Note: the PDK is modified. The flow below ran on ASAP7 with modified .lib files, in which the cells' delays, pin capacitances and power were randomly rescaled. The results are therefore not those of the original ASAP7. The other PDK files (.lef, .gds, wire RC) are unchanged.

--- src/rtl/starter_frame_rx.sv ---
// starter_frame_rx: parses SOF/LEN/payload/CSUM frames from a byte stream,
// buffers payload in a FIFO and releases it only once the checksum verifies.
module starter_frame_rx #(
    parameter int         DEPTH   = 16,
    parameter int         MAX_LEN = 16,
    parameter logic [7:0] SOF     = 8'hA5
) (
    input  logic       clk,
    input  logic       rst,
    input  logic [7:0] data_in,
    input  logic       valid_in,
    output logic [7:0] out_data,
    output logic       out_valid,
    input  logic       out_ready,
    output logic       out_last,
    output logic       frame_ok,
    output logic       frame_err,
    output logic [7:0] err_count
);

    localparam int AW = $clog2(DEPTH);
    localparam int PW = AW + 1;

    typedef enum logic [1:0] {
        IDLE,
        LEN,
        PAYLOAD,
        CSUM
    } state_t;

    state_t        state;
    state_t        state_nx;

    logic [PW-1:0] wr_ptr;
    logic [PW-1:0] commit_ptr;
    logic [PW-1:0] rd_ptr;
    logic [PW-1:0] used;
    logic [PW-1:0] free_space;
    logic [8:0]    mem [DEPTH];
    logic [8:0]    head;
    logic [7:0]    csum_acc;
    logic [7:0]    rem;
    logic          len_bad;
    logic          csum_good;
    logic          ok_evt;
    logic          err_evt;
    logic          pop;

    // Reader side only sees committed entries; outputs read 0 while empty.
    assign head      = mem[rd_ptr[AW-1:0]];
    assign out_valid = (rd_ptr != commit_ptr);
    assign out_data  = out_valid ? head[7:0] : '0;
    assign out_last  = out_valid & head[8];
    assign pop       = out_valid & out_ready;

    // Length legality and free-space check; space is measured against
    // commit_ptr so a pending frame can never overrun unread data.
    always_comb begin
        used       = commit_ptr - rd_ptr;
        free_space = PW'(DEPTH) - used;
        len_bad    = (data_in == 8'd0)
                   || (32'(data_in) > 32'(MAX_LEN))
                   || (32'(data_in) > 32'(free_space));
        csum_good  = (data_in == csum_acc);
    end

    // State register.
    always_ff @(posedge clk or posedge rst) begin
        if (rst) begin
            state <= IDLE;
        end else begin
            state <= state_nx;
        end
    end

    // Next-state logic and frame-decision events; valid_in=0 holds the FSM.
    always_comb begin
        state_nx = state;
        ok_evt   = 1'b0;
        err_evt  = 1'b0;
        if (valid_in) begin
            case (state)
                IDLE: begin
                    if (data_in == SOF) state_nx = LEN;
                end
                LEN: begin
                    if (len_bad) begin
                        err_evt  = 1'b1;
                        state_nx = IDLE;
                    end else begin
                        state_nx = PAYLOAD;
                    end
                end
                PAYLOAD: begin
                    if (rem == 8'd1) state_nx = CSUM;
                end
                CSUM: begin
                    ok_evt   = csum_good;
                    err_evt  = ~csum_good;
                    state_nx = IDLE;
                end
                default: state_nx = IDLE;
            endcase
        end
    end

    // Pointers, checksum accumulator, pulses and saturating error counter.
    always_ff @(posedge clk or posedge rst) begin
        if (rst) begin
            wr_ptr     <= '0;
            commit_ptr <= '0;
            rd_ptr     <= '0;
            csum_acc   <= '0;
            rem        <= '0;
            frame_ok   <= 1'b0;
            frame_err  <= 1'b0;
            err_count  <= '0;
        end else begin
            frame_ok  <= ok_evt;
            frame_err <= err_evt;
            if (err_evt && (err_count != 8'hFF)) err_count <= err_count + 8'd1;
            if (pop) rd_ptr <= rd_ptr + 1'b1;
            if (valid_in) begin
                case (state)
                    LEN: begin
                        if (!len_bad) begin
                            csum_acc <= data_in;
                            rem      <= data_in;
                        end
                    end
                    PAYLOAD: begin
                        wr_ptr   <= wr_ptr + 1'b1;
                        csum_acc <= csum_acc ^ data_in;
                        rem      <= rem - 8'd1;
                    end
                    CSUM: begin
                        if (csum_good) commit_ptr <= wr_ptr;
                        else           wr_ptr     <= commit_ptr;
                    end
                    default: ;
                endcase
            end
        end
    end

    // Payload storage: {last, byte}; contents need no reset.
    always_ff @(posedge clk) begin
        if (valid_in && (state == PAYLOAD)) begin
            mem[wr_ptr[AW-1:0]] <= {(rem == 8'd1), data_in};
        end
    end

endmodule

--- config.mk ---
export PLATFORM = asap7
export DESIGN_NAME = starter_frame_rx
export DESIGN_NICKNAME = d
export VERILOG_FILES = /design/src/rtl/starter_frame_rx.sv
export SDC_FILE = /design/constraint.sdc
export NUM_CORES = 1
export LEC_CHECK = 0
export ABC_AREA = 1
export BUFFER_PORTS_ARGS = -buffer_cell BUFx4_ASAP7_75t_R
export CAP_MARGIN = 25
export CORE_ASPECT_RATIO = 2
export CORE_MARGIN = 0.75
export CORE_UTILIZATION = 45
export CORNER = WC
export DETAILED_ROUTE_END_ITERATION = 8
export GPL_ROUTABILITY_DRIVEN = 0
export HOLD_SLACK_MARGIN = 2.0
export PLACE_DENSITY = 0.74
export RECOVER_POWER = 25
export SLEW_MARGIN = 20
export SYNTH_ARGS = -nofsm -noshare
export SYNTH_HDL_FRONTEND = slang
export SYNTH_SLANG_ARGS = --single-unit
export WC_NLDM_LIB_FILES = /design/modified/asap7sc7p5t_AO_RVT_SS_nldm_211120.lib /design/modified/asap7sc7p5t_INVBUF_RVT_SS_nldm_220122.lib /design/modified/asap7sc7p5t_OA_RVT_SS_nldm_211120.lib /design/modified/asap7sc7p5t_SIMPLE_RVT_SS_nldm_211120.lib /design/modified/asap7sc7p5t_SEQ_RVT_SS_nldm_220123.lib
--- constraint.sdc ---
# times in ps, capacitances in fF
create_clock -name clk -period 2620 [get_ports clk]
set_input_delay 393 -clock clk [delete_from_list [all_inputs] [get_ports clk]]
set_output_delay 393 -clock clk [all_outputs]
set_load 0.5 [all_outputs]
--- asap7_excerpts/config.mk ---
# From asap7/config.mk (excerpt)
# The design's config.mk overrides what is set with ?=.
export DONT_USE_CELLS          = *x1p*_ASAP7* *xp*_ASAP7*
export DONT_USE_CELLS          += SDF* ICG*
export IO_PLACER_H             ?= M4
export IO_PLACER_V             ?= M5
export MIN_ROUTING_LAYER       ?= M2
export MIN_CLK_ROUTING_LAYER   ?= M4
export MAX_ROUTING_LAYER       ?= M7
--- asap7_excerpts/tech.lef ---
# From asap7/lef/asap7_tech_1x_201209.lef (excerpt)
LAYER M2
  TYPE ROUTING ;
  DIRECTION HORIZONTAL ;
  WIDTH 0.018 ;
  PITCH 0.045 0.036 ;
END M2
LAYER M3
  TYPE ROUTING ;
  DIRECTION VERTICAL ;
  PITCH 0.036 ;
  WIDTH 0.018 ;
END M3
LAYER M4
  TYPE ROUTING ;
  DIRECTION HORIZONTAL ;
  PITCH 0.048 ;
  WIDTH 0.024 ;
END M4
LAYER M5
  TYPE ROUTING ;
  DIRECTION VERTICAL ;
  PITCH 0.048 ;
  WIDTH 0.024 ;
END M5
LAYER M6
  TYPE ROUTING ;
  DIRECTION HORIZONTAL ;
  PITCH 0.064 ;
  WIDTH 0.032 ;
END M6
LAYER M7
  TYPE ROUTING ;
  DIRECTION VERTICAL ;
  PITCH 0.064 ;
  WIDTH 0.032 ;
  TYPE ROUTING ;
  DIRECTION VERTICAL ;
END M7
# From asap7/lef/asap7sc7p5t_28_R_1x_220121a.lef (excerpt)
SITE asap7sc7p5t
  CLASS CORE ;
  SIZE 0.054 BY 0.270 ;
END asap7sc7p5t
--- asap7_excerpts/setRC.tcl ---
# From asap7/setRC.tcl (excerpt)
# Resistance in kohm and capacitance in fF, per um of wire. Final timing uses extracted values instead.
set_layer_rc -layer M2 -resistance 4.62311E-02 -capacitance 1.84542E-01
set_layer_rc -layer M3 -resistance 3.63251E-02 -capacitance 1.53955E-01
set_layer_rc -layer M4 -resistance 2.03083E-02 -capacitance 1.89434E-01
set_layer_rc -layer M5 -resistance 1.93005E-02 -capacitance 1.71593E-01
set_layer_rc -layer M6 -resistance 1.18619E-02 -capacitance 1.76146E-01
set_layer_rc -layer M7 -resistance 1.25311E-02 -capacitance 1.47030E-01
set_wire_rc -signal -resistance 3.23151E-02 -capacitance 1.73323E-01
set_wire_rc -clock -resistance 5.13971E-02 -capacitance 1.44549E-01
--- asap7_excerpts/modified/cells.lib ---
/* modified .lib (not the original values) */
/* Excerpt of the modified library that the flow read. Cells: for some kinds of gate, the type with
   the most instances after synthesis of the first run. Some cells of the worst setup path after
   layout of the first run are included. Some of that path's arcs have their delay table, with only
   the index points near the path's slews and loads. Of an arc's conditions, only those that set its
   delay on the path are kept. Further tables are examples, with their first few index points only.
   Units and nominal conditions, the same in each file, are given once. Other cells, attributes and
   tables are omitted. */
/* /design/modified/asap7sc7p5t_AO_RVT_SS_nldm_211120.lib (modified) */
library (asap7sc7p5t_AO_RVT_SS_nldm_211120) {
  delay_model : table_lookup;
  capacitive_load_unit (1,ff);
  leakage_power_unit : "1pW";
  time_unit : "1ps";
  voltage_unit : "1V";
  input_threshold_pct_fall : 50;
  input_threshold_pct_rise : 50;
  nom_voltage : 0.63;
  output_threshold_pct_fall : 50;
  output_threshold_pct_rise : 50;
  slew_lower_threshold_pct_fall : 10;
  slew_lower_threshold_pct_rise : 10;
  slew_upper_threshold_pct_fall : 90;
  slew_upper_threshold_pct_rise : 90;
  lu_table_template (delay_template_7x7_x1) {
    variable_1 : input_net_transition;
    variable_2 : total_output_net_capacitance;
  }
  power_lut_template (power_template_7x7_x1) {
    variable_1 : input_transition_time;
    variable_2 : total_output_net_capacitance;
  }
  cell (AO21x1_ASAP7_75t_R) {
    area : 0.08748;
    leakage_power () {
      value : 2632.69;
    }
    pin (Y) {
      direction : output;
      function : "(A1 * A2) + (B)";
      timing () {
        related_pin : "A1";
        timing_sense : positive_unate;
        timing_type : combinational;
        cell_rise (delay_template_7x7_x1) {
          index_1 ("5, 10");
          index_2 ("0.72, 1.44");
          values ( \
            "40.7205, 49.3855", \
            "42.8043, 51.4744" \
          );
        }
      }
      internal_power () {
        related_pin : "B";
        when : "(!A1 * !A2)";
        rise_power (power_template_7x7_x1) {
          index_1 ("5, 10");
          index_2 ("0.72, 1.44, 2.88");
          values ( \
            "0.0833931, 0.0861288, 0.0882195", \
            "0.0809775, 0.083819, 0.0861072" \
          );
        }
      }
    }
    pin (A1) {
      direction : input;
      capacitance : 0.38588;
    }
    pin (A2) {
      direction : input;
      capacitance : 0.396189;
    }
    pin (B) {
      direction : input;
      capacitance : 0.396856;
    }
  }
}
/* /design/modified/asap7sc7p5t_INVBUF_RVT_SS_nldm_220122.lib (modified) */
library (asap7sc7p5t_INVBUF_RVT_SS_nldm_211120) {
  lu_table_template (delay_template_7x7_x1) {
    variable_1 : input_net_transition;
    variable_2 : total_output_net_capacitance;
  }
  cell (BUFx2_ASAP7_75t_R) {
    area : 0.0729;
    leakage_power () {
      value : 3488.92;
    }
    pin (Y) {
      direction : output;
      function : "A";
      timing () {
        related_pin : "A";
        timing_sense : positive_unate;
        timing_type : combinational;
        cell_rise (delay_template_7x7_x1) {
          index_1 ("10, 20, 40");
          index_2 ("11.52, 23.04, 46.08, 92.16");
          values ( \
            "78.5352, 126.859, 223.578, 416.843", \
            "83.2243, 131.696, 228.381, 421.567", \
            "92.0676, 140.551, 237.257, 430.438" \
          );
        }
      }
    }
    pin (A) {
      direction : input;
      capacitance : 0.38494;
    }
  }
  cell (INVx1_ASAP7_75t_R) {
    area : 0.04374;
    leakage_power () {
      value : 1089.02;
    }
    pin (Y) {
      direction : output;
      function : "!A";
      timing () {
        related_pin : "A";
        timing_sense : negative_unate;
        timing_type : combinational;
        cell_rise (delay_template_7x7_x1) {
          index_1 ("10, 20, 40, 80");
          index_2 ("0.72, 1.44, 2.88");
          values ( \
            "13.5784, 19.0531, 29.8017", \
            "17.6436, 23.2334, 34.0061", \
            "23.3945, 31.1184, 42.8107", \
            "31.0067, 41.7617, 57.9118" \
          );
        }
      }
    }
    pin (A) {
      direction : input;
      capacitance : 0.428287;
    }
  }
}
/* /design/modified/asap7sc7p5t_OA_RVT_SS_nldm_211120.lib (modified) */
library (asap7sc7p5t_OA_RVT_SS_nldm_211120) {
  lu_table_template (delay_template_7x7_x1) {
    variable_1 : input_net_transition;
    variable_2 : total_output_net_capacitance;
  }
  cell (OAI21x1_ASAP7_75t_R) {
    area : 0.11664;
    leakage_power () {
      value : 2902;
    }
    pin (Y) {
      direction : output;
      function : "(!A1 * !A2) + (!B)";
      timing () {
        related_pin : "B";
        timing_sense : negative_unate;
        timing_type : combinational;
        when : "(!A1 * A2)";
        cell_fall (delay_template_7x7_x1) {
          index_1 ("160, 320");
          index_2 ("1.44, 2.88, 5.76");
          values ( \
            "45.651, 59.0362, 80.3747", \
            "61.4126, 79.153, 108.04" \
          );
        }
      }
    }
    pin (A1) {
      direction : input;
      capacitance : 1.15163;
    }
    pin (A2) {
      direction : input;
      capacitance : 0.979291;
    }
    pin (B) {
      direction : input;
      capacitance : 1.30767;
    }
  }
}
/* /design/modified/asap7sc7p5t_SIMPLE_RVT_SS_nldm_211120.lib (modified) */
library (asap7sc7p5t_SIMPLE_RVT_SS_nldm_211120) {
  lu_table_template (delay_template_7x7_x1) {
    variable_1 : input_net_transition;
    variable_2 : total_output_net_capacitance;
  }
  power_lut_template (power_template_7x7_x1) {
    variable_1 : input_transition_time;
    variable_2 : total_output_net_capacitance;
  }
  cell (AND2x2_ASAP7_75t_R) {
    area : 0.08748;
    pin (Y) {
      direction : output;
      function : "(A * B)";
      timing () {
        related_pin : "A";
        timing_sense : positive_unate;
        timing_type : combinational;
        cell_fall (delay_template_7x7_x1) {
          index_1 ("10, 20, 40");
          index_2 ("1.44, 2.88");
          values ( \
            "51.7452, 59.5668", \
            "57.5908, 65.4309", \
            "69.8138, 77.6246" \
          );
        }
      }
    }
    pin (A) {
      direction : input;
      capacitance : 0.353522;
    }
    pin (B) {
      direction : input;
      capacitance : 0.387407;
    }
  }
  cell (AND3x1_ASAP7_75t_R) {
    area : 0.08748;
    leakage_power () {
      value : 1869.67;
    }
    pin (Y) {
      direction : output;
      function : "(A * B * C)";
    }
    pin (A) {
      direction : input;
      capacitance : 0.433448;
    }
    pin (B) {
      direction : input;
      capacitance : 0.403795;
    }
    pin (C) {
      direction : input;
      capacitance : 0.403171;
    }
  }
  cell (FAx1_ASAP7_75t_R) {
    area : 0.20412;
    leakage_power () {
      value : 5661.92;
    }
    pin (CON) {
      direction : output;
      function : "(!A * !B) + (!A * !CI) + (!B * !CI)";
      timing () {
        related_pin : "A";
        timing_sense : negative_unate;
        timing_type : combinational;
        cell_rise (delay_template_7x7_x1) {
          index_1 ("5, 10");
          index_2 ("0.72, 1.44");
          values ( \
            "38.8923, 51.3343", \
            "41.1641, 53.6442" \
          );
        }
      }
    }
    pin (SN) {
      direction : output;
      function : "(A * B * !CI) + (A * !B * CI) + (!A * B * CI) + (!A * !B * !CI)";
    }
    pin (A) {
      direction : input;
      capacitance : 1.81593;
    }
    pin (B) {
      direction : input;
      capacitance : 1.98695;
    }
    pin (CI) {
      direction : input;
      capacitance : 1.50779;
    }
  }
  cell (NAND2x1_ASAP7_75t_R) {
    area : 0.08748;
    leakage_power () {
      value : 1060.7;
    }
    pin (Y) {
      direction : output;
      function : "(!A) + (!B)";
      timing () {
        related_pin : "A";
        timing_sense : negative_unate;
        timing_type : combinational;
        cell_rise (delay_template_7x7_x1) {
          index_1 ("5, 10, 20");
          index_2 ("0.72, 1.44, 2.88");
          values ( \
            "25.5126, 33.6023, 49.4408", \
            "28.3149, 36.4741, 52.3783", \
            "34.3445, 42.4542, 58.3589" \
          );
        }
      }
    }
    pin (A) {
      direction : input;
      capacitance : 0.804662;
    }
    pin (B) {
      direction : input;
      capacitance : 0.804266;
    }
  }
  cell (NOR2x1_ASAP7_75t_R) {
    area : 0.08748;
    leakage_power () {
      value : 1298.43;
    }
    pin (Y) {
      direction : output;
      function : "(!A * !B)";
      timing () {
        related_pin : "B";
        timing_sense : negative_unate;
        timing_type : combinational;
        cell_rise (delay_template_7x7_x1) {
          index_1 ("40, 80");
          index_2 ("0.72, 1.44, 2.88");
          values ( \
            "19.6735, 25.7874, 35.4819", \
            "24.3996, 32.4409, 45.5635" \
          );
        }
      }
      internal_power () {
        related_pin : "B";
        rise_power (power_template_7x7_x1) {
          index_1 ("5, 10");
          index_2 ("0.72, 1.44, 2.88");
          values ( \
            "0.207713, 0.210736, 0.212396", \
            "0.202144, 0.20577, 0.208803" \
          );
        }
      }
    }
    pin (A) {
      direction : input;
      capacitance : 1.03423;
    }
    pin (B) {
      direction : input;
      capacitance : 1.05122;
    }
  }
  cell (OR3x1_ASAP7_75t_R) {
    area : 0.08748;
    leakage_power () {
      value : 2403.48;
    }
    pin (Y) {
      direction : output;
      function : "(A) + (B) + (C)";
      timing () {
        related_pin : "A";
        timing_sense : positive_unate;
        timing_type : combinational;
        cell_rise (delay_template_7x7_x1) {
          index_1 ("5, 10, 20");
          index_2 ("0.72, 1.44");
          values ( \
            "30.9938, 38.8456", \
            "33.8036, 41.694", \
            "39.407, 47.2556" \
          );
        }
      }
    }
    pin (A) {
      direction : input;
      capacitance : 0.450327;
    }
    pin (B) {
      direction : input;
      capacitance : 0.41894;
    }
    pin (C) {
      direction : input;
      capacitance : 0.419368;
    }
  }
  cell (TIEHIx1_ASAP7_75t_R) {
    area : 0.04374;
    leakage_power () {
      value : 1.87334;
    }
    pin (H) {
      direction : output;
      function : "1";
    }
  }
  cell (XNOR2x2_ASAP7_75t_R) {
    area : 0.16038;
    leakage_power () {
      value : 4395.15;
    }
    pin (Y) {
      direction : output;
      function : "(A * B) + (!A * !B)";
      timing () {
        related_pin : "A";
        timing_sense : negative_unate;
        timing_type : combinational;
        when : "!B";
        cell_fall (delay_template_7x7_x1) {
          index_1 ("160, 320");
          index_2 ("1.44, 2.88");
          values ( \
            "98.9562, 105.495", \
            "121.414, 127.956" \
          );
        }
      }
    }
    pin (A) {
      direction : input;
      capacitance : 0.84806;
    }
    pin (B) {
      direction : input;
      capacitance : 0.807264;
    }
  }
}
/* /design/modified/asap7sc7p5t_SEQ_RVT_SS_nldm_220123.lib (modified) */
library (asap7sc7p5t_SEQ_RVT_SS_nldm_220123) {
  lu_table_template (delay_template_7x7) {
    variable_1 : input_net_transition;
    variable_2 : total_output_net_capacitance;
  }
  power_lut_template (passive_power_template_7x1) {
    variable_1 : input_transition_time;
  }
  cell (DFFASRHQNx1_ASAP7_75t_R) {
    area : 0.37908;
    pin (QN) {
      direction : output;
      function : "IQN";
      timing () {
        related_pin : "CLK";
        timing_sense : non_unate;
        timing_type : rising_edge;
        cell_rise (delay_template_7x7) {
          index_1 ("20, 40, 80");
          index_2 ("0.72, 1.44");
          values ( \
            "83.4005, 91.7984", \
            "90.5513, 98.928", \
            "101.777, 110.154" \
          );
        }
      }
    }
    pin (CLK) {
      direction : input;
      capacitance : 0.368885;
    }
    pin (D) {
      direction : input;
      capacitance : 0.448639;
    }
    pin (RESETN) {
      direction : input;
      capacitance : 0.598421;
    }
    pin (SETN) {
      direction : input;
      capacitance : 0.872448;
    }
    ff (IQN,IQNN) {
      clear : "!SETN";
      clocked_on : "CLK";
      next_state : "!D";
      preset : "!RESETN";
    }
  }
  cell (DFFHQNx1_ASAP7_75t_R) {
    area : 0.2916;
    leakage_power () {
      value : 2896.38;
    }
    pin (QN) {
      direction : output;
      function : "IQN";
    }
    pin (CLK) {
      direction : input;
      capacitance : 0.379642;
      internal_power () {
        when : "(!D * !QN)";
        fall_power (passive_power_template_7x1) {
          index_1 ("5, 10");
          values ( \
            "0.532536, 0.530055" \
          );
        }
      }
    }
    pin (D) {
      direction : input;
      capacitance : 0.446017;
    }
    ff (IQN,IQNN) {
      clocked_on : "CLK";
      next_state : "!D";
    }
  }
}
(results with the modified .lib)
-- Use of the excerpt's cells after synthesis of the first run
- cells by type (library cell ; count ; area of all instances (um^2)):
    AO21x1 ; 271 ; 23.707
    NOR2x1 ; 237 ; 20.733
    BUFx2 ; 179 ; 13.049
    DFFHQNx1 ; 144 ; 41.990
    INVx1 ; 106 ; 4.636
    OAI21x1 ; 68 ; 7.932
    DFFASRHQNx1 ; 43 ; 16.300
    NAND2x1 ; 43 ; 3.762
    AND3x1 ; 24 ; 2.100
    OR3x1 ; 18 ; 1.575
    XNOR2x2 ; 14 ; 2.245
    AND2x2 ; 9 ; 0.787
    FAx1 ; 2 ; 0.408
    TIEHIx1 ; 1 ; 0.044
    types not in the excerpt (21) ; 150 ; 19.114
    all cells ; 1309 ; 158.383

-- Worst setup path after layout of the first run, arc by arc
With extracted wires. A load is pins plus wire; the timer also models wire resistance, so a delay can differ from the table's value at that load.
- kind: reg-to-output
- launch clock arrival: 139.6 ps
- arc by arc (library cell ; arc ; transitions ; input wire delay (ps) ; input slew (ps) ; load (fF) ; arc delay (ps) ; arrival at the output (ps)):
    DFFASRHQNx1 ; CLK -> QN ; rise -> rise ; 0.0 ; 27.4 ; 0.54 ; 83.9 ; 223.5
    BUFx2 ; A -> Y ; rise -> rise ; 0.0 ; 27.2 ; 61.97 ; 287.7 ; 511.3
    XNOR2x2 ; A -> Y ; rise -> fall ; 12.9 ; 626.3 ; 1.35 ; 164.0 ; 688.2
    INVx1 ; A -> Y ; fall -> rise ; 0.1 ; 34.5 ; 2.25 ; 35.3 ; 723.6
    NOR2x1 ; B -> Y ; rise -> fall ; 0.2 ; 47.1 ; 0.85 ; 22.0 ; 745.7
    AND2x2 ; A -> Y ; fall -> fall ; 0.0 ; 22.8 ; 0.53 ; 54.3 ; 800.0
    INVx1 ; A -> Y ; fall -> rise ; 0.0 ; 18.2 ; 0.44 ; 14.7 ; 814.8
    BUFx2 ; A -> Y ; rise -> rise ; 0.0 ; 14.6 ; 15.63 ; 94.2 ; 909.0
    OAI21x1 ; B -> Y ; rise -> fall ; 5.1 ; 163.3 ; 1.62 ; 47.6 ; 961.7
    NOR2x1 ; B -> Y ; fall -> rise ; 0.2 ; 52.9 ; 1.40 ; 27.5 ; 989.4
    BUFx4 ; A -> Y ; rise -> rise ; 0.2 ; 35.0 ; 0.72 ; 52.6 ; 1042.2
- arrival time: 1042.3 ps
- data required time: 2227.0 ps
- slack: 1184.7 ps

(results with the modified .lib)
==> impl_metrics.json, run 1 <==
{
  "status": "finished with violations",
  "violations": "max-slew violations",
  "antennaDiodeCount": 0,
  "layout-drive-gt1-share": 0.1380,
  "synth_comb_area_leader": "compound AO/OA/AOI/OAI gates",
  "max_freq_mhz": 696.7,
  "synth_fa_ha_area_frac": 0.002578,
  "cp-end-kind": "output pin",
  "avgSynthCellArea_um2": 0.1210,
  "clk_path_buf_depth": 2,
  "die_h_um": 28.03,
  "seq_area_frac_synth": 0.3680,
  "rows": 98,
  "multi_input_area_um2": 77.23,
  "maxCapViolations": 0,
  "dp_hpwl_um": 1798,
  "grt_pass1_vias": 9005,
  "fillers": 1675,
  "hold_path_class": "reg -> reg",
  "m4_length_um": 245,
  "num_io_pins": 32,
  "grt_pass1_wl_um": 4475,
  "maxSlewViolCount": 131,
  "cts_hold_buf": 0,
  "ir_drop_uv": 757.6,
  "wire_per_inst_um": 1.942,
  "critPathArrivalTime_ps": 1042,
  "grt_max_degree": 87,
  "drt-m2-wl_um": 1062,
  "power_switching_mw": 0.1203,
  "fin_skew_ps": 10.20,
  "rrSetupSlack_ps": 1402,
  "start_util": 0.4524,
  "ant_nets": 0,
  "intPower_mw": 0.2543,
  "io_buffers": 31,
  "setup_tns_ps": 0,
  "synth.largest_area_cell": "DFFHQNx1",
  "hold_viol": 0,
  "netlist_instances": 1309,
  "nets": 1218,
  "die_area_um2": 413.9,
  "period_needed_ps": 1435,
  "synth_compound_area_frac": 0.2495,
  "cts_tree": "built",
  "drt-initial-drc-count": 263,
  "p_leak_nw": 2132,
  "setup_slack_ps": 1185,
  "min_to": "mem[0][8]",
  "cts.repair.resized": 0,
  "seq_power_share": 0.367,
  "cts_setup_buffers": 0,
  "holdPathStages": 1,
  "reg2reg_depth": 13,
  "synth.top_cells.by_area": "DFFHQNx1 (27%), AO21x1 (15%), NOR2x1 (13%)",
  "area_delta_synth_final_pct": 2.697,
  "synth_most_common_cell": "AO21x1",
  "hold_start": "mem[0][8]",
  "register_area_um2": 58.29,
  "ys.flop_type": "DFFHQNx1",
  "synth_warnings": 1,
  "core_um2": 350.1,
  "synth.cell_area_um2": 158.4,
  "p_clk_frac": 0.194,
  "dp_slack_ps": 1562,
  "h-tree-depth": 4,
  "combPwrFrac": 0.439,
  "vias_per_cell": 6.841,
  "synth_top_area_share": 0.2651,
  "clkSinkCount": 187,
  "synth_cell_types": 35,
  "synth-xor-area-share": 0.02835,
  "top_layer_used": "M5",
  "netSwitchingFraction": 0.3194,
  "grt_overflow": 0,
  "drtPass1Iterations": 4,
  "wirelength_um": 2744,
  "slew_headroom": -0.9648,
  "drc": 0,
  "synth_top_cells_by_count": "AO21x1 (271), NOR2x1 (237), BUFx2 (179)",
  "numCtsBuffers": 17,
  "yosys.area_share.simple": 0.2076,
  "cts.clk_slew.worst_paths_ps": 27,
  "reg2reg_to": "csum_acc[2]",
  "reg2reg_from": "rd_ptr[0]",
  "crit_type": "reg -> out",
  "synth-async-reset-ratio": 0.2299,
  "worst-endpoint-required_ps": 2227,
  "crit_path_start_kind": "register",
  "dieWidth_um": 14.77,
  "cts_root_buf": "BUFx8",
  "critPathMaxFanout": 86,
  "clk_latency_ps": 141,
  "dr_wl_m3_um": 1388,
  "ys_seq_elements": 187,
  "layout_worst_path_cycle_share": 0.5478,
  "powerDensity_nw_per_um2": 2316,
  "worst_pin_slew_ps": 628.7,
  "groute.usage.overall": 0.08416,
  "num_vias": 9667,
  "setup_viol": 0,
  "rsz0062_at_grt": "false"
}
## cells by family after synthesis
group / count (synthesis)
simple gates: 358
other cells: 1
compound gates: 405
buf+inv: 328
flops: 187
fa+ha+maj: 2
xor+xnor: 28
## state kept, by name, indices dropped and copies added (netlist names)
name and count:
err_count 8, frame_err 1, state 2, wr_ptr 5, rd_ptr 5, mem 144, commit_ptr 5, rem 8
csum_acc 8, frame_ok 1
## power by group through the flow
stage / Sequential, mW / Combinational (mW) / Clock [mW]
2_1_floorplan: 0.136 / 0.160 / 0
3_3_place_gp: 0.140 / 0.162 / 0
3_5_place_dp: 0.140 / 0.164 / 0
4_1_cts: 0.138 / 0.164 / 0.0739
5_1_grt: 0.140 / 0.174 / 0.0765
6_report: 0.138 / 0.165 / 0.0732
## how the worst max path moves through the flow
stage | from | to | slack (ps) | depth (start not counted)
3_3_place_gp | rd_ptr[0] | out_data[0] | 1566 | 11
2_1_floorplan | rd_ptr[1] | rem[7] | 1702 | 16
4_1_cts | rd_ptr[0] | out_data[0] | 1407 | 11
5_1_grt | rd_ptr[0] | out_last | 1133 | 10
6_report | rd_ptr[0] | out_data[4] | 1185 | 10
3_5_place_dp | rd_ptr[0] | out_data[1] | 1562 | 11
## per-stage QoR
stage / cell area (um^2) / util / hold WS (ps) / instances / total power [mW]
after floorplan: 160.2 / - / 75.14 / 1351 / 0.2969
after global placement: 153.4 / 0.4383 / 77.00 / 1377 / 0.3020
after detailed placement: 153.4 / 0.4383 / 78.43 / 1377 / 0.3040
after CTS: 162.6 / 0.4645 / 78.66 / 1409 / 0.3765
after global routing: 162.7 / 0.4646 / 81.70 / 1413 / 0.3903
final: 162.7 / 0.4646 / 78.24 / 1413 / 0.3767
## placed cells by master (no fill, tap or decap), types with 2 or more instances in the layout
| cell | Yosys | layout |
|---|---|---|
| BUFx6f | 12 | 12 |
| CKINVDCx11 | 0 | 2 |
| NOR2x2 | 14 | 13 |
| AND3x1 | 24 | 24 |
| OA21x2 | 11 | 11 |
| NAND2x1 | 43 | 43 |
| OA211x2 | 9 | 9 |
| INVx5 | 2 | 2 |
| DFFHQNx1 | 144 | 144 |
| OAI21x1 | 68 | 68 |
| XOR2x2 | 14 | 14 |
| DFFASRHQNx1 | 43 | 43 |
| BUFx16f | 0 | 16 |
| CKINVDCx10 | 0 | 2 |
| BUFx2 | 179 | 6 |
| NOR2x1 | 237 | 238 |
| AND2x2 | 9 | 9 |
| BUFx4 | 0 | 29 |
| INVx2 | 5 | 6 |
| AOI21x1 | 36 | 36 |
| CKINVDCx6p67 | 0 | 2 |
| INVx6 | 0 | 3 |
| OR4x1 | 2 | 2 |
| OA22x2 | 7 | 7 |
| TIEHIx1 | 1 | 43 |
| INVx1 | 106 | 106 |
| OR3x1 | 18 | 18 |
| AO21x1 | 271 | 271 |
| FAx1 | 2 | 2 |
| NOR3x1 | 8 | 8 |
| NAND2x2 | 2 | 2 |
| XNOR2x2 | 14 | 14 |
| INVx3 | 2 | 3 |
## worst max-delay path: stages (launching register included)
cell	delay (ps)
DFFASRHQNx1	84
BUFx2	288
XNOR2x2	164
INVx1	35
NOR2x1	22
AND2x2	54
INVx1	15
BUFx2	94
OAI21x1	48
NOR2x1	27
BUFx4	53
## layer usage
| layer | vias to the layer above | global-route usage |
|---|---|---|
| M1 | 3833 | - |
| M2 | 5295 | 0.1973 |
| M3 | 506 | 0.1719 |
| M4 | 33 | 0.02094 |
| M5 | 0 | 0.02090 |
| M6 | 0 | 0 |
| M7 | - | 0 |
## area by class of cell
class | count | area share
tie cells | 43 | 0.01156
flip-flops and latches | 187 | 0.3584
inverters | 115 | 0.03200
repair buffers | 47 | 0.03164
clock buffers | 18 | 0.03335
multi-input cells | 793 | 0.4748
clock inverters | 14 | 0.02313
well taps | 196 | 0.03514
(Power assumes the default switching activity.)
==> run 2, diff against run 1 <==
--- a/config.mk
+++ b/config.mk
@@ -15,7 +15,7 @@
 export DETAILED_ROUTE_END_ITERATION = 8
 export GPL_ROUTABILITY_DRIVEN = 0
 export HOLD_SLACK_MARGIN = 2.0
-export PLACE_DENSITY = 0.74
+export PLACE_DENSITY = 0.76
 export RECOVER_POWER = 25
 export SLEW_MARGIN = 20
 export SYNTH_ARGS = -nofsm -noshare
==> constraint.sdc (replaced) <==
# times in ps, capacitances in fF
create_clock -name clk -period 1260 [get_ports clk]
set_input_delay 189 -clock clk [delete_from_list [all_inputs] [get_ports clk]]
set_output_delay 189 -clock clk [all_outputs]
set_load 0.5 [all_outputs]
(results with the modified .lib)
==> run 2 against run 1 <==
The flow still finishes with violations (max-slew violations); largest power group unchanged; design area fell by 0.71%; sequential power is 110% higher; worst setup slack got worse by 960 ps; non-clock buffer count is 2 lower; first-iteration DRC count fell by 25%; critical endpoint is now out_data[3]; die area is the same; core utilization decreased by 0.33 points; hold slack worse by 0.060 ps; flip-flop and latch count unchanged; routed wire length barely moved.
==> impl_metrics.json, run 2 (synthesis results as in run 1) <==
{
  "drt-initial-drc-count": 198,
  "period_needed_ps": 1039,
  "fin_skew_ps": 10.05,
  "clk_latency_ps": 140,
  "rows": 98,
  "nets": 1216,
  "wire_per_inst_um": 1.945,
  "crit_chain": "BUFx6f > XNOR2x2 > INVx1 > NOR2x1 > AND2x2 > INVx1 > BUFx4f > BUFx4f > OAI21x1 > NOR2x1 > BUFx4",
  "grt_pass1_vias": 8999,
  "num_vias": 9649,
  "powerDensity_nw_per_um2": 4786,
  "dieWidth_um": 14.77,
  "vias_per_cell": 6.838,
  "setup_viol": 0,
  "numCtsBuffers": 17,
  "clkSinkCount": 187,
  "cp_top_family": "buffers and inverters",
  "ir_drop_uv": 1642,
  "cts_tree": "built",
  "die_area_um2": 413.9,
  "p_total_mw": 0.7729,
  "critPathMaxFanout": 85,
  "rsz0062_at_grt": "false",
  "hold_path_class": "reg -> reg",
  "antennaDiodeCount": 0,
  "final_cell_mix": "AO21x1 (271), NOR2x1 (237), DFFHQNx1 (144), INVx1 (105), OAI21x1 (68)",
  "cp-end-kind": "output pin",
  "maxCapViolations": 0,
  "core_um2": 350.1,
  "place_area_um2": 153.4,
  "slowest_stage": "BUFx6f",
  "violations": "max-slew violations",
  "slew_headroom": -0.007717,
  "drc": 0,
  "whs_ps": 78.18,
  "maxSlewViolCount": 44,
  "layout-drive-gt1-share": 0.1383,
  "io_buffers": 31,
  "area_delta_synth_final_pct": 1.970,
  "clk_path_buf_depth": 2,
  "drtPass1Iterations": 4,
  "max_freq_mhz": 962.5,
  "critPathArrivalTime_ps": 850,
  "wirelength_um": 2745,
  "fillers": 1647,
  "worst-endpoint-required_ps": 1071,
  "die_h_um": 28.03,
  "setup_tns_ps": 0,
  "cts_hold_buf": 0,
  "grt_pass1_wl_um": 4411,
  "start_util": 0.4524,
  "fin_area_um2": 161.5,
  "worst_pin_slew_ps": 322.5,
  "num_io_pins": 32,
  "hold_viol": 0,
  "cts_setup_buffers": 0,
  "groute.usage.overall": 0.08320,
  "crit_type": "reg -> out",
  "grt_overflow": 0,
  "status": "finished with violations",
  "cts.clk_slew.worst_paths_ps": 26,
  "cts_root_buf": "BUFx8",
  "layout_worst_path_cycle_share": 0.8246,
  "ant_nets": 0,
  "max_stage_delay_ps": 116,
  "final_common_cell": "AO21x1",
  "path_buf_inv": 6,
  "cts.repair.resized": 0,
  "largest_reg_flops": 144,
  "h-tree-depth": 4,
  "dp_hpwl_um": 1828,
  "grt_max_degree": 86,
  "p_leak_nw": 2099,
  "crit_path_start_kind": "register"
}
[run 2: changes by cell type in the layout (fill, tap and decap cells not counted), sizes merged]
cell / change
BUF: -1
INV: +2
CKINVDC: -3
[run 2: path summary, 6_finish.rpt]
kind | from | to | slack [ps] | cells past startpoint
max | rd_ptr[0] | out_data[3] | 221 | 11
min | mem[11][8] | mem[11][8] | 78 | 1
max reg2reg | rd_ptr[1] | rem[3] | 330 | 12
min reg2reg | mem[11][8] | mem[11][8] | 78 | 1
max in group asynchronous | rst | rd_ptr[2] | 993 | 3
min in group asynchronous | rst | rem[5] | 189 | 3
[run 2: stage by stage]
step	utilization	instances	setup WS, ps
after CTS	0.4616	1409	212.7
final	0.4613	1411	221.0
after detailed placement	0.4381	1377	333.4
after global placement	0.4374	1375	353.1
after floorplan	-	1351	342.5
after global routing	0.4613	1411	178.9
[run 2: cell type report]
cell class / instances / area [um^2] / share of cell area
clock buffers: 19 / 5.497 / 0.03403
clock inverters: 13 / 2.712 / 0.01679
inverters: 115 / 5.263 / 0.03259
multi-input cells: 793 / 77.29 / 0.4786
flip-flops and latches: 187 / 58.29 / 0.3609
well taps: 196 / 5.715 / 0.03539
tie cells: 43 / 1.881 / 0.01165
repair buffers: 45 / 4.855 / 0.03006
[run 2: per-layer routing]
| metal | routed length (um) | up-vias | track usage |
|---|---|---|---|
| M1 | - | 3829 | - |
| M2 | 1048 | 5353 | 0.1935 |
| M3 | 1417 | 436 | 0.1738 |
| M4 | 241 | 31 | 0.01859 |
| M5 | 37 | 0 | 0.01877 |
| M6 | 0 | 0 | 0 |
| M7 | 0 | - | 0 |
[run 2: power breakdown]
part | internal [mW] | switching, mW
Clock | 0.0938 | 0.0519
Sequential | 0.251 | 0.0357
Combinational | 0.179 | 0.159
==> run 3, diff against run 2 <==
--- a/config.mk
+++ b/config.mk
@@ -15,7 +15,7 @@
 export DETAILED_ROUTE_END_ITERATION = 8
 export GPL_ROUTABILITY_DRIVEN = 0
 export HOLD_SLACK_MARGIN = 2.0
-export PLACE_DENSITY = 0.76
+export PLACE_DENSITY = 0.74
 export RECOVER_POWER = 25
 export SLEW_MARGIN = 20
 export SYNTH_ARGS = -nofsm -noshare
==> constraint.sdc (replaced) <==
# times in ps, capacitances in fF
create_clock -name clk -period 960 [get_ports clk]
set_input_delay 144 -clock clk [delete_from_list [all_inputs] [get_ports clk]]
set_output_delay 144 -clock clk [all_outputs]
set_load 0.5 [all_outputs]
(results with the modified .lib)
==> run 3 against run 2 <==
The flow still finishes with violations (max-slew violations); count of clock-buffer cells in the layout up 1; combinational power up 32%; via count up 1.1%; clock skew down 0.38 ps; sequential power up 31%; critical path type unchanged; highest routed layer unchanged.
==> impl_metrics.json, run 3 (synthesis results as in run 1) <==
{
  "powerDensity_nw_per_um2": 6282,
  "cts.repair.resized": 0,
  "reg2reg_depth": 11,
  "antennaDiodeCount": 0,
  "maxCapViolations": 0,
  "period_needed_ps": 916.1,
  "violations": "max-slew violations",
  "holdPathStages": 3,
  "drt-initial-drc-count": 205,
  "multi_input_area_um2": 77.23,
  "whs_ps": 71.79,
  "crit_path_start_kind": "register",
  "hold_start": "valid_in",
  "clk_latency_ps": 140,
  "die_h_um": 28.03,
  "seq_power_share": 0.369,
  "cts_tree": "built",
  "status": "finished with violations",
  "dieWidth_um": 14.77,
  "crit_type": "reg -> out",
  "rows": 98,
  "start_util": 0.4524,
  "grt_pass1_vias": 9228,
  "reg2reg_to": "csum_acc[7]",
  "numCtsBuffers": 17,
  "fin_area_um2": 162.2,
  "ant_nets": 0,
  "area_delta_synth_final_pct": 2.421,
  "placed_cells": 1382,
  "fin_cells": 1414,
  "core_um2": 350.1,
  "critPathMaxFanout": 55,
  "netSwitchingFraction": 0.3183,
  "intPower_mw": 0.6926,
  "cts.clk_slew.worst_paths_ps": 26,
  "critPathArrivalTime_ps": 772,
  "nets": 1219,
  "fillers": 1646,
  "drt-m2-wl_um": 1083,
  "min_to": "state[0]",
  "num_vias": 9757,
  "clk_path_buf_depth": 2,
  "cp-end-kind": "output pin",
  "layout-drive-gt1-share": 0.1404,
  "slew_headroom": -0.06983,
  "max_stage_delay_ps": 107,
  "cts_hold_buf": 0,
  "io_buffers": 31,
  "grt_pass1_wl_um": 4542,
  "hold_path_class": "in -> reg",
  "fin_skew_ps": 9.675,
  "cts_root_buf": "BUFx8",
  "clkSinkCount": 187,
  "final_common_cell": "AO21x1",
  "rrSetupSlack_ps": 103,
  "wirelength_um": 2771,
  "max_freq_mhz": 1092,
  "dr_wl_m3_um": 1429,
  "vias_per_cell": 6.900,
  "dp_hpwl_um": 1843,
  "p_leak_nw": 2125,
  "register_area_um2": 58.29,
  "layout_worst_path_cycle_share": 0.9542,
  "slowest_stage": "DFFASRHQNx1",
  "groute.usage.overall": 0.08531,
  "ir_drop_uv": 1993,
  "wire_per_inst_um": 1.960,
  "combPwrFrac": 0.440,
  "worst-endpoint-required_ps": 816,
  "power_switching_mw": 0.3244,
  "h-tree-depth": 4,
  "cts_setup_buffers": 0,
  "setup_tns_ps": 0,
  "num_io_pins": 32,
  "setup_viol": 0,
  "hold_viol": 0,
  "p_clk_frac": 0.191,
  "m4_length_um": 221,
  "drtPass1Iterations": 4,
  "drc": 0,
  "grt_overflow": 0,
  "grt_max_degree": 65,
  "maxSlewViolCount": 44,
  "dp_slack_ps": 113.7,
  "crit_chain": "BUFx6f > BUFx6f > AO21x1 > AO21x1 > NAND2x1 > INVx1 > AOI21x1 > OAI21x1 > NOR2x1 > BUFx4",
  "reg2reg_from": "rd_ptr[2]",
  "setup_slack_ps": 43.93,
  "final_cell_mix": "AO21x1 (271), NOR2x1 (238), DFFHQNx1 (144), INVx1 (104), OAI21x1 (68)",
  "rsz0062_at_grt": "false",
  "worst_pin_slew_ps": 342.3,
  "die_area_um2": 413.9,
  "largest_reg_flops": 144,
  "place_area_um2": 154.1
}
-- run 3: worst max-delay path, delay by kind of cell, from the launching register on --
family | cells | cell delay (ps)
buf+inv | 4 | 241
compound gates | 4 | 212
simple gates | 2 | 57
flops | 1 | 107
-- run 3: how the worst max path moves through the flow --
stage | from | cells past startpoint | slack (ps) | end
5_1_grt | rd_ptr[0] | 10 | 8 | out_last
2_1_floorplan | rd_ptr[1] | 16 | 42 | rem[7]
4_1_cts | rd_ptr[0] | 10 | 47 | out_last
6_report | rd_ptr[0] | 10 | 44 | out_last
3_5_place_dp | rd_ptr[2] | 11 | 114 | csum_acc[3]
3_3_place_gp | rd_ptr[2] | 11 | 127 | csum_acc[4]
-- run 3: layout make-up --
class	count	area share
multi-input combinational	793	0.4761
sequential	187	0.3593
tap	196	0.03523
clock buffer	20	0.03487
timing repair buffer	48	0.03370
inverter	115	0.03254
clock inverter	12	0.01663
tie	43	0.01159
-- run 3: routing by layer --
metal	global-route usage	vias to the layer above	part of all wire
M1	-	3835	-
M2	0.2026	5451	0.39
M3	0.1751	440	0.52
M4	0.02094	31	0.080
M5	0.01742	0	0.013
M6	0	0	0
M7	0	-	0
-- run 3: power by group through the flow --
stage	clock network [mW]	logic, mW	registers (mW)
4_1_cts	0.196	0.449	0.377
3_3_place_gp	0	0.442	0.382
5_1_grt	0.202	0.473	0.381
2_1_floorplan	0	0.435	0.371
6_report	0.194	0.448	0.376
3_5_place_dp	0	0.447	0.383
-- run 3: through the flow --
step | total power [mW] | util
3_5_place_dp | 0.8299 | 0.4403
4_1_cts | 1.022 | 0.4641
2_1_floorplan | 0.8063 | -
5_1_grt | 1.056 | 0.4634
6_report | 1.019 | 0.4634
3_3_place_gp | 0.8242 | 0.4395
